[src/rtl/axi4_lite_arb_pkg.sv]
// rtl/axi4_lite_arb_pkg.sv - shared types and constants for the AXI4-Lite round-robin arbiter
package axi4_lite_arb_pkg;

  localparam int NUM_MASTERS   = 2;
  localparam int COUNTER_WIDTH = 16;

  localparam logic [1:0] RESP_OKAY   = 2'b00;
  localparam logic [1:0] RESP_SLVERR = 2'b10;

  typedef enum logic {
    WR_IDLE = 1'b0,
    WR_BUSY = 1'b1
  } wr_state_t;

  typedef enum logic {
    RD_IDLE = 1'b0,
    RD_BUSY = 1'b1
  } rd_state_t;

endpackage

[src/rtl/axi4_lite_rr_pick.sv]
// rtl/axi4_lite_rr_pick.sv - two-way round-robin picker with registered winner index
module axi4_lite_rr_pick
  import axi4_lite_arb_pkg::*;
(
  input  logic                   clk,
  input  logic                   rst_n,
  input  logic [NUM_MASTERS-1:0] req,
  input  logic                   en,
  output logic                   take,
  output logic                   winner,
  output logic                   grant
);

  // Index of the most recent grant; resets to 1 so master 0 wins the first tie.
  logic last;
  logic next_idx;

  // The master after the last winner has priority; otherwise the sole requester wins.
  always_comb begin
    next_idx = ~last;
    winner   = req[next_idx] ? next_idx : last;
    take     = en & (|req);
  end

  // Capture the winner whenever the owning FSM accepts a new request.
  always_ff @(posedge clk or negedge rst_n) begin
    if (!rst_n) begin
      last  <= 1'b1;
      grant <= 1'b0;
    end else if (take) begin
      last  <= winner;
      grant <= winner;
    end
  end

endmodule

[src/rtl/axi4_lite_rr_arbiter.sv]
// rtl/axi4_lite_rr_arbiter.sv - 2:1 AXI4-Lite arbiter, independent round-robin write/read paths; AXI4_LITE_ARB_STATS_EN enables grant counters
module axi4_lite_rr_arbiter
  import axi4_lite_arb_pkg::*;
#(
  parameter  int DATA_WIDTH    = 32,
  parameter  int ADDRESS_WIDTH = 32,
  localparam int STRB          = DATA_WIDTH / 8
) (
  input  logic                          clk,
  input  logic                          rst_n,
  input  logic [1:0]                    m_awvalid,
  input  logic [2*ADDRESS_WIDTH-1:0]    m_awaddr,
  output logic [1:0]                    m_awready,
  input  logic [1:0]                    m_wvalid,
  input  logic [2*DATA_WIDTH-1:0]       m_wdata,
  input  logic [2*STRB-1:0]             m_wstrb,
  output logic [1:0]                    m_wready,
  output logic [1:0]                    m_bvalid,
  output logic [3:0]                    m_bresp,
  input  logic [1:0]                    m_bready,
  input  logic [1:0]                    m_arvalid,
  input  logic [2*ADDRESS_WIDTH-1:0]    m_araddr,
  output logic [1:0]                    m_arready,
  output logic [1:0]                    m_rvalid,
  output logic [2*DATA_WIDTH-1:0]       m_rdata,
  output logic [3:0]                    m_rresp,
  input  logic [1:0]                    m_rready,
  output logic                          s_awvalid,
  output logic [ADDRESS_WIDTH-1:0]      s_awaddr,
  input  logic                          s_awready,
  output logic                          s_wvalid,
  output logic [DATA_WIDTH-1:0]         s_wdata,
  output logic [STRB-1:0]               s_wstrb,
  input  logic                          s_wready,
  input  logic                          s_bvalid,
  input  logic [1:0]                    s_bresp,
  output logic                          s_bready,
  output logic                          s_arvalid,
  output logic [ADDRESS_WIDTH-1:0]      s_araddr,
  input  logic                          s_arready,
  input  logic                          s_rvalid,
  input  logic [DATA_WIDTH-1:0]         s_rdata,
  input  logic [1:0]                    s_rresp,
  output logic                          s_rready,
  output logic                          wr_grant,
  output logic                          rd_grant,
  output logic [2*COUNTER_WIDTH-1:0]    wr_grant_cnt,
  output logic [2*COUNTER_WIDTH-1:0]    rd_grant_cnt
);

  wr_state_t wr_state;
  rd_state_t rd_state;
  logic      aw_done, w_done, ar_done;
  logic      wr_take, wr_winner, rd_take, rd_winner;

  axi4_lite_rr_pick u_wr_pick (
    .clk    (clk),
    .rst_n  (rst_n),
    .req    (m_awvalid | m_wvalid),
    .en     (wr_state == WR_IDLE),
    .take   (wr_take),
    .winner (wr_winner),
    .grant  (wr_grant)
  );

  axi4_lite_rr_pick u_rd_pick (
    .clk    (clk),
    .rst_n  (rst_n),
    .req    (m_arvalid),
    .en     (rd_state == RD_IDLE),
    .take   (rd_take),
    .winner (rd_winner),
    .grant  (rd_grant)
  );

  // Write ownership: hold the grant from request until the B handshake, tracking AW/W completion.
  always_ff @(posedge clk or negedge rst_n) begin
    if (!rst_n) begin
      wr_state <= WR_IDLE;
      aw_done  <= 1'b0;
      w_done   <= 1'b0;
    end else begin
      case (wr_state)
        WR_IDLE: begin
          aw_done <= 1'b0;
          w_done  <= 1'b0;
          if (wr_take) wr_state <= WR_BUSY;
        end
        WR_BUSY: begin
          if (s_awvalid && s_awready) aw_done <= 1'b1;
          if (s_wvalid && s_wready)   w_done  <= 1'b1;
          if (s_bvalid && s_bready) begin
            wr_state <= WR_IDLE;
            aw_done  <= 1'b0;
            w_done   <= 1'b0;
          end
        end
        default: wr_state <= WR_IDLE;
      endcase
    end
  end

  // Read ownership: hold the grant from request until the R handshake, tracking AR completion.
  always_ff @(posedge clk or negedge rst_n) begin
    if (!rst_n) begin
      rd_state <= RD_IDLE;
      ar_done  <= 1'b0;
    end else begin
      case (rd_state)
        RD_IDLE: begin
          ar_done <= 1'b0;
          if (rd_take) rd_state <= RD_BUSY;
        end
        RD_BUSY: begin
          if (s_arvalid && s_arready) ar_done <= 1'b1;
          if (s_rvalid && s_rready) begin
            rd_state <= RD_IDLE;
            ar_done  <= 1'b0;
          end
        end
        default: rd_state <= RD_IDLE;
      endcase
    end
  end

  // Write-path crossbar: only the owner is connected; everything else is held at zero.
  always_comb begin
    s_awvalid = 1'b0;
    s_awaddr  = '0;
    s_wvalid  = 1'b0;
    s_wdata   = '0;
    s_wstrb   = '0;
    s_bready  = 1'b0;
    m_awready = '0;
    m_wready  = '0;
    m_bvalid  = '0;
    m_bresp   = '0;
    if (wr_state == WR_BUSY) begin
      s_awvalid = m_awvalid[wr_grant] & ~aw_done;
      s_wvalid  = m_wvalid[wr_grant] & ~w_done;
      s_bready  = m_bready[wr_grant];
      s_awaddr  = wr_grant ? m_awaddr[2*ADDRESS_WIDTH-1:ADDRESS_WIDTH] : m_awaddr[ADDRESS_WIDTH-1:0];
      s_wdata   = wr_grant ? m_wdata[2*DATA_WIDTH-1:DATA_WIDTH] : m_wdata[DATA_WIDTH-1:0];
      s_wstrb   = wr_grant ? m_wstrb[2*STRB-1:STRB] : m_wstrb[STRB-1:0];
      m_awready[wr_grant] = s_awready & ~aw_done;
      m_wready[wr_grant]  = s_wready & ~w_done;
      m_bvalid[wr_grant]  = s_bvalid;
      if (wr_grant) m_bresp[3:2] = s_bresp;
      else          m_bresp[1:0] = s_bresp;
    end
  end

  // Read-path crossbar: only the owner is connected; everything else is held at zero.
  always_comb begin
    s_arvalid = 1'b0;
    s_araddr  = '0;
    s_rready  = 1'b0;
    m_arready = '0;
    m_rvalid  = '0;
    m_rdata   = '0;
    m_rresp   = '0;
    if (rd_state == RD_BUSY) begin
      s_arvalid = m_arvalid[rd_grant] & ~ar_done;
      s_rready  = m_rready[rd_grant];
      s_araddr  = rd_grant ? m_araddr[2*ADDRESS_WIDTH-1:ADDRESS_WIDTH] : m_araddr[ADDRESS_WIDTH-1:0];
      m_arready[rd_grant] = s_arready & ~ar_done;
      m_rvalid[rd_grant]  = s_rvalid;
      if (rd_grant) begin
        m_rdata[2*DATA_WIDTH-1:DATA_WIDTH] = s_rdata;
        m_rresp[3:2] = s_rresp;
      end else begin
        m_rdata[DATA_WIDTH-1:0] = s_rdata;
        m_rresp[1:0] = s_rresp;
      end
    end
  end

`ifdef AXI4_LITE_ARB_STATS_EN
  logic [COUNTER_WIDTH-1:0] wr_cnt [NUM_MASTERS];
  logic [COUNTER_WIDTH-1:0] rd_cnt [NUM_MASTERS];

  // Saturating per-master grant counters, bumped when a grant is taken.
  always_ff @(posedge clk or negedge rst_n) begin
    if (!rst_n) begin
      wr_cnt[0] <= '0;
      wr_cnt[1] <= '0;
      rd_cnt[0] <= '0;
      rd_cnt[1] <= '0;
    end else begin
      if (wr_take && (wr_cnt[wr_winner] != '1)) wr_cnt[wr_winner] <= wr_cnt[wr_winner] + 1'b1;
      if (rd_take && (rd_cnt[rd_winner] != '1)) rd_cnt[rd_winner] <= rd_cnt[rd_winner] + 1'b1;
    end
  end

  assign wr_grant_cnt = {wr_cnt[1], wr_cnt[0]};
  assign rd_grant_cnt = {rd_cnt[1], rd_cnt[0]};
`else
  // Winner indices only feed the counters; without them they are intentionally dropped.
  logic unused_winner;
  assign unused_winner = wr_winner ^ rd_winner;
  assign wr_grant_cnt  = '0;
  assign rd_grant_cnt  = '0;
`endif

endmodule

[config.mk]
export PLATFORM = ihp-sg13g2
export DESIGN_NAME = axi4_lite_rr_arbiter
export DESIGN_NICKNAME = d
export VERILOG_FILES = /design/src/rtl/axi4_lite_arb_pkg.sv /design/src/rtl/axi4_lite_rr_pick.sv /design/src/rtl/axi4_lite_rr_arbiter.sv
export SDC_FILE = /design/constraint.sdc
export NUM_CORES = 1
export LEC_CHECK = 0
export ABC_AREA = 1
export BUFFER_PORTS_ARGS = -buffer_cell sg13g2_buf_2
export CAP_MARGIN = 20
export CORE_MARGIN = 22
export CORE_UTILIZATION = 29
export DETAILED_ROUTE_END_ITERATION = 7
export PLACE_DENSITY_LB_ADDON = 0.05
export SYNTH_ARGS = -nofsm -noshare
export SYNTH_HDL_FRONTEND = slang
export SYNTH_SLANG_ARGS = --single-unit
[constraint.sdc]
create_clock -name clk -period 0.91 [get_ports clk]
set_input_delay 0.182 -clock clk [delete_from_list [all_inputs] [get_ports clk]]
set_output_delay 0.182 -clock clk [all_outputs]
set_load 0.02 [all_outputs]
# Yosys cells after proc, flatten, opt, wreduce, memory -nomap -nowiden
# Index checks and enable logic that the tools add are counted.
dict set report word_totals {
  register_bits 9
  latch_bits 0
  mem_bits_rw 0
  rom_bits 0
  input_bits 253
  output_inout_bits 253
  elab_cells 110
  n_memories 0
}
dict set report op_classes {
  addsub 0
  n_mul 0
  div_mod_pow 0
  n_lt_le_gt_ge 6
  n_eq_ne 3
  shifts 0
  n_mux 62
  bitwise_logic 21
  reduce_logical 9
}
# op count
set op_table {}
lappend op_table {{32-bit two-way mux} 8}
lappend op_table {{64-bit two-way mux} 1}
lappend op_table {{1-bit two-way mux} 33}
lappend op_table {{2-bit two-way mux} 9}
lappend op_table {{4-bit two-way mux} 4}
lappend op_table {{2-bit bitwise AND} 5}
lappend op_table {{1-bit case mux with 2 select lines} 5}
lappend op_table {{3-bit by 1-bit != test with 1-bit output (second input constant)} 3}
lappend op_table {{1-bit bitwise AND} 8}
lappend op_table {{1-bit by 2-bit less-than comparator with 1-bit output (second input constant)} 4}
lappend op_table {{1-bit logical AND} 7}
lappend op_table {{1-bit NOT} 7}
lappend op_table {{2-bit OR reduction} 2}
lappend op_table {{1-bit demux with 1-bit select} 2}
lappend op_table {{1-bit >= comparator (second input constant)} 2}
lappend op_table {{2-bit bitwise OR} 1}

# Logic depth before layout (Yosys ltp)
dict set report depth {
  word_depth 8
  mapped_depth 8
  mapped_depth_nobuf 7
}

# Hierarchy
# From an unflattened synthesis, not the netlist that was laid out.
dict set report unflattened {
  hier_cells 616
  hier_area_um2 5272.6
}
# module n_inst cells_per_inst area_each_um2 seq_area_each_um2
set by_module_without_submodules {}
lappend by_module_without_submodules {axi4_lite_rr_arbiter 1 574 4775.5 244.9}
lappend by_module_without_submodules {axi4_lite_rr_pick 2 21 248.6 98.0}

# Least setup slack after synthesis
# No wires, ideal clock.
dict set report synth_path {
  path_kind {reg-to-output}
  startpoint {reg u_wr_pick.grant}
  endpoint {out m_awready[0]}
  arrival_time_ns 0.834
  setup_slack_ns -0.106
  stages_incl_launch_ff 7
  n_path_buf 3
  cell_sequence {dfrbpq_1 -> buf_16 -> inv_2 -> nand2_1 -> buf_4 -> buf_4 -> nor3_1}
}
dict set report synth_between {
  elab_chain_cells 6
}
# element line_no
set synth_lines {}
lappend synth_lines {{start: declaration} axi4_lite_rr_pick.sv:11} ;# output logic grant
lappend synth_lines {{start signal: assignment} axi4_lite_rr_pick.sv:32} ;# grant <= winner;
lappend synth_lines {{1-bit by 2-bit less-than comparator with 1-bit output (not written as such) / 1-bit >= comparator (equally long branches)} axi4_lite_rr_arbiter.sv:145} ;# m_awready[wr_grant] = s_awready & ~aw_done;
lappend synth_lines {{1-bit logical AND (not written as such)} axi4_lite_rr_arbiter.sv:145}
lappend synth_lines {{1-bit two-way mux (not written as such)} axi4_lite_rr_arbiter.sv:145}
lappend synth_lines {{1-bit demux with 1-bit select *} axi4_lite_rr_arbiter.sv:145}
lappend synth_lines {{2-bit bitwise AND (no line) *} --}
lappend synth_lines {{2-bit two-way mux *} axi4_lite_rr_arbiter.sv:138} ;# if (wr_state == WR_BUSY) begin
lappend synth_lines {{end: declaration} axi4_lite_rr_arbiter.sv:13} ;# output logic [1:0] m_awready,
# Every way passes the cells marked *; elsewhere a longest branch is shown, timed or not.

# Worst setup path in the final report
dict set report layout_path {
  startpoint {reg rd_state}
  endpoint {out s_araddr[12]}
}
dict set report layout_between {
  elab_chain_cells 1
}
# element line_no
set layout_lines {}
lappend layout_lines {{start: declaration} axi4_lite_rr_arbiter.sv:52} ;# rd_state_t rd_state;
lappend layout_lines {{start signal: assignment} axi4_lite_rr_arbiter.sv:106} ;# rd_state <= RD_IDLE;
lappend layout_lines {{start signal: assignment} axi4_lite_rr_arbiter.sv:112} ;# if (rd_take) rd_state <= RD_BUSY;
lappend layout_lines {{start signal: assignment} axi4_lite_rr_arbiter.sv:117} ;# rd_state <= RD_IDLE;
lappend layout_lines {{32-bit two-way mux} axi4_lite_rr_arbiter.sv:162} ;# if (rd_state == RD_BUSY) begin
lappend layout_lines {{end: declaration} axi4_lite_rr_arbiter.sv:39} ;# output logic [ADDRESS_WIDTH-1:0] s_araddr,
# Every way passes these cells.

==> flow_metrics.env <==
export IMPL_setup_tns_ns=-35.50
export IMPL_synthXorXnorAreaFrac=0
export IMPL_cts_buffers=3
export IMPL_max_stage_delay_ns=0.21
export IMPL_die_y_um=176.1
export IMPL_fin_crit_sh=1.288
export IMPL_crit_fanout=8
export IMPL_synthSimpleGateAreaFrac=0.3364
export IMPL_power_density_nw_per_um2=1339
export IMPL_coreArea_um2=16960
export IMPL_dpl_hpwl_mm=29.63
export IMPL_avgSynthCellArea_um2=8.598
export IMPL_place_gp_congestion=0.6823
export IMPL_synthTopCellsByArea="o21ai_1, inv_1, nand2_1"
export IMPL_clk_latency_ns=0.16
export IMPL_ys_top_cells_by_count="inv_1, o21ai_1, nand2_1"
export IMPL_synthMuxAreaShare=0
export IMPL_ir_drop_mv=18.80
export IMPL_hold_class="input pin to flop"
export IMPL_yosysTopAreaCellShare=0.1881
export IMPL_drc_errors=0
export IMPL_hold_viol=0
export IMPL_num_rows=34
export IMPL_grt_start_max_net_pins=9
export IMPL_drt_iter0_drc=289
export IMPL_wl_mm=34.53
export IMPL_failed_checks="negative setup slack"
export IMPL_dieArea_um2=31030
export IMPL_yosys_area_top_type="o21ai_1"
export IMPL_slew_headroom=0.9418
export IMPL_clk_root_buffer_cell="buf_4"
export IMPL_nets=1348
export IMPL_endpoint_kind="output pin"
export IMPL_io_pins=506
export IMPL_leakagePower_nw=450.5
export IMPL_port_buffers=441
export IMPL_synth_compound_area_frac=0.1996
export IMPL_synthesis_area_um2=5064
export IMPL_cts_max_path_buffers=2
export IMPL_status="finished, violations left"
export IMPL_die_w_um=176.1
export IMPL_avgRoutedWirePerCell_um=31.56
export IMPL_clock_sinks=9
export IMPL_slew_violations=0
export IMPL_fin_cells=1094
export IMPL_place_inst=1071
export IMPL_vias_per_cell=4.835
export IMPL_clock_skew_ns=0.004058
export IMPL_antenna_cells=0
export IMPL_setup_viol=187
export IMPL_worstPathArrival_ns=0.99
export IMPL_period_minus_slack_ns=1.172
export IMPL_synth_comb_area_leader="buffers and inverters"
export IMPL_num_tap_cells=0
export IMPL_grt_overflow_total=0
export IMPL_dr_pass1_iters=4
export IMPL_synthCells=589
export IMPL_vias=5289
export IMPL_synthMostInstantiatedCell="inv_1"
export IMPL_synth_top_flop_cell="dfrbpq_1"
export IMPL_critPathLaunchType="flop"
export IMPL_drive_above_1_share=0.6325
export IMPL_crit_type="flop to output pin"
export IMPL_critPathSlowestCell="dfrbpq_2"
export IMPL_crit_chain="inv_4 > nor2_2 > buf_8 > buf_16 > nand2_2 > o21ai_1 > buf_2"
export IMPL_holdBufCountCts=0
export IMPL_required_ns=0.73
export IMPL_setup_ws_ns=-0.2620
export IMPL_cts_tree="built"
export IMPL_antenna_found_initial=0
export IMPL_htreeDepth=1
export IMPL_grt_pass1_wl_mm=43.70
export IMPL_ys_seq_area_frac=0.08707
export IMPL_pre_cts_ws_ns=-0.08397
export IMPL_yosys_warnings=1
export IMPL_synth_cell_types=22
export IMPL_synthToLayoutAreaGrowth_pct=141.0
export IMPL_clkTransAtPathRegs_ns=0.04
export IMPL_max_slew_worst_pin_slew_ns=0.1460
export IMPL_initial_core_util=0.2985
export IMPL_synth_seq_cells=9
export IMPL_grt_pass1_vias=5018
export IMPL_max_cap_viol_count=0
export IMPL_drv_fanout=0
export IMPL_detail_route_antenna_nets=0
export IMPL_gr_usage_all_layers=0.1337
export IMPL_clock_fmax_mhz=853.3
export IMPL_rsz0062_at_grt="yes"
==> final cells by class <==
cell class,instances,area (um2)
Timing Repair Buffer,534,7094
Clock buffer,3,43.55
Tie cell,64,464.5
Clock inverter,1,5.443
Inverter,152,870.9
Sequential cell,9,446.3
Fill cell,839,4759
Multi-Input combinational cell,331,3280
==> timing repair <==
action | 4_1_cts | 5_1_grt
endpoints found under the setup margin | 187 | 188
pin swaps | 11 | 18
setup buffers | 12 | 12
gates resized for setup | 205 | 109
==> sequential cells by signal, summed over array words and instances (netlist names) <==
register / cells
ar_done: 1
aw_done: 1
rd_state: 1
u_rd_pick.grant: 1
u_rd_pick.last: 1
u_wr_pick.grant: 1
u_wr_pick.last: 1
w_done: 1
wr_state: 1
==> power by group <==
part / switching, mW / internal (mW) / total [mW]
Clock: 0.0859 / 0.124 / 0.210
Sequential: 0.124 / 0.793 / 0.917
Combinational: 7.26 / 7.96 / 15.2
Total: 7.47 / 8.88 / 16.3
==> cell families after synthesis <==
logic type             Yosys count
AO/OA/AOI/OAI                  111
buffers and inverters          248
flip-flops                       9
other                            1
AND/OR/NAND/NOR                220
==> routing by layer <==
metal	vias to the layer above	wire, um	global-route usage
Metal5	-	0	0
Metal2	2498	18630	0.3447
Metal4	2	1586	0.002637
Metal3	186	14310	0.2047
Metal1	2603	-	-
==> worst paths after layout <==
| path | cells past startpoint | slack (ns) | startpoint | end |
|---|---|---|---|---|
| worst min-delay path | 3 | 0.23 | s_awready | aw_done |
| worst min register to register | 2 | 0.31 | u_wr_pick.last | u_wr_pick.last |
| worst max-delay path | 7 | -0.26 | rd_state | s_araddr[12] |
| min in group asynchronous | 1 | 0.24 | rst_n | u_rd_pick.grant |
| worst max register to register | 8 | 0 | u_wr_pick.grant | wr_state |
| max in group asynchronous | 2 | 0.49 | rst_n | wr_state |
==> cells in the final DEF (no fill, tap or decap) <==
master    count
o21ai_1     105
nor3_2        5
inv_1       149
buf_8        83
inv_8         3
buf_16       29
a21oi_1       5
buf_1        25
buf_4        10
nand2b_1      3
dfrbpq_2      3
nand2_1      23
buf_2       390
nor2_1       14
nor2b_1       3
nand3_1       3
tielo        64
inv_4         1
nor2_2       73
nor3_1        1
a21o_1        1
nand2_2      95
dfrbpq_1      6
==> worst max-delay path: cells and delay by family (launching register included) <==
family | cells | cell delay [ns]
simple gates | 2 | 0.14
compound gates | 1 | 0.06
buf+inv | 4 | 0.41
flops | 1 | 0.21
==> through the flow <==
step                utilization  area [um2]  hold WS (ns)  power [mW]
finish                   0.7195       12210        0.2313       16.35
floorplan                     -        5743        0.2790       7.008
global route             0.7195       12210        0.2383       17.07
CTS                      0.6632       11250        0.2238       14.59
detailed placement       0.5557        9428        0.2985       10.92
global placement         0.5557        9428        0.3015       10.98
No activity file was read; power rests on OpenSTA's default activity.
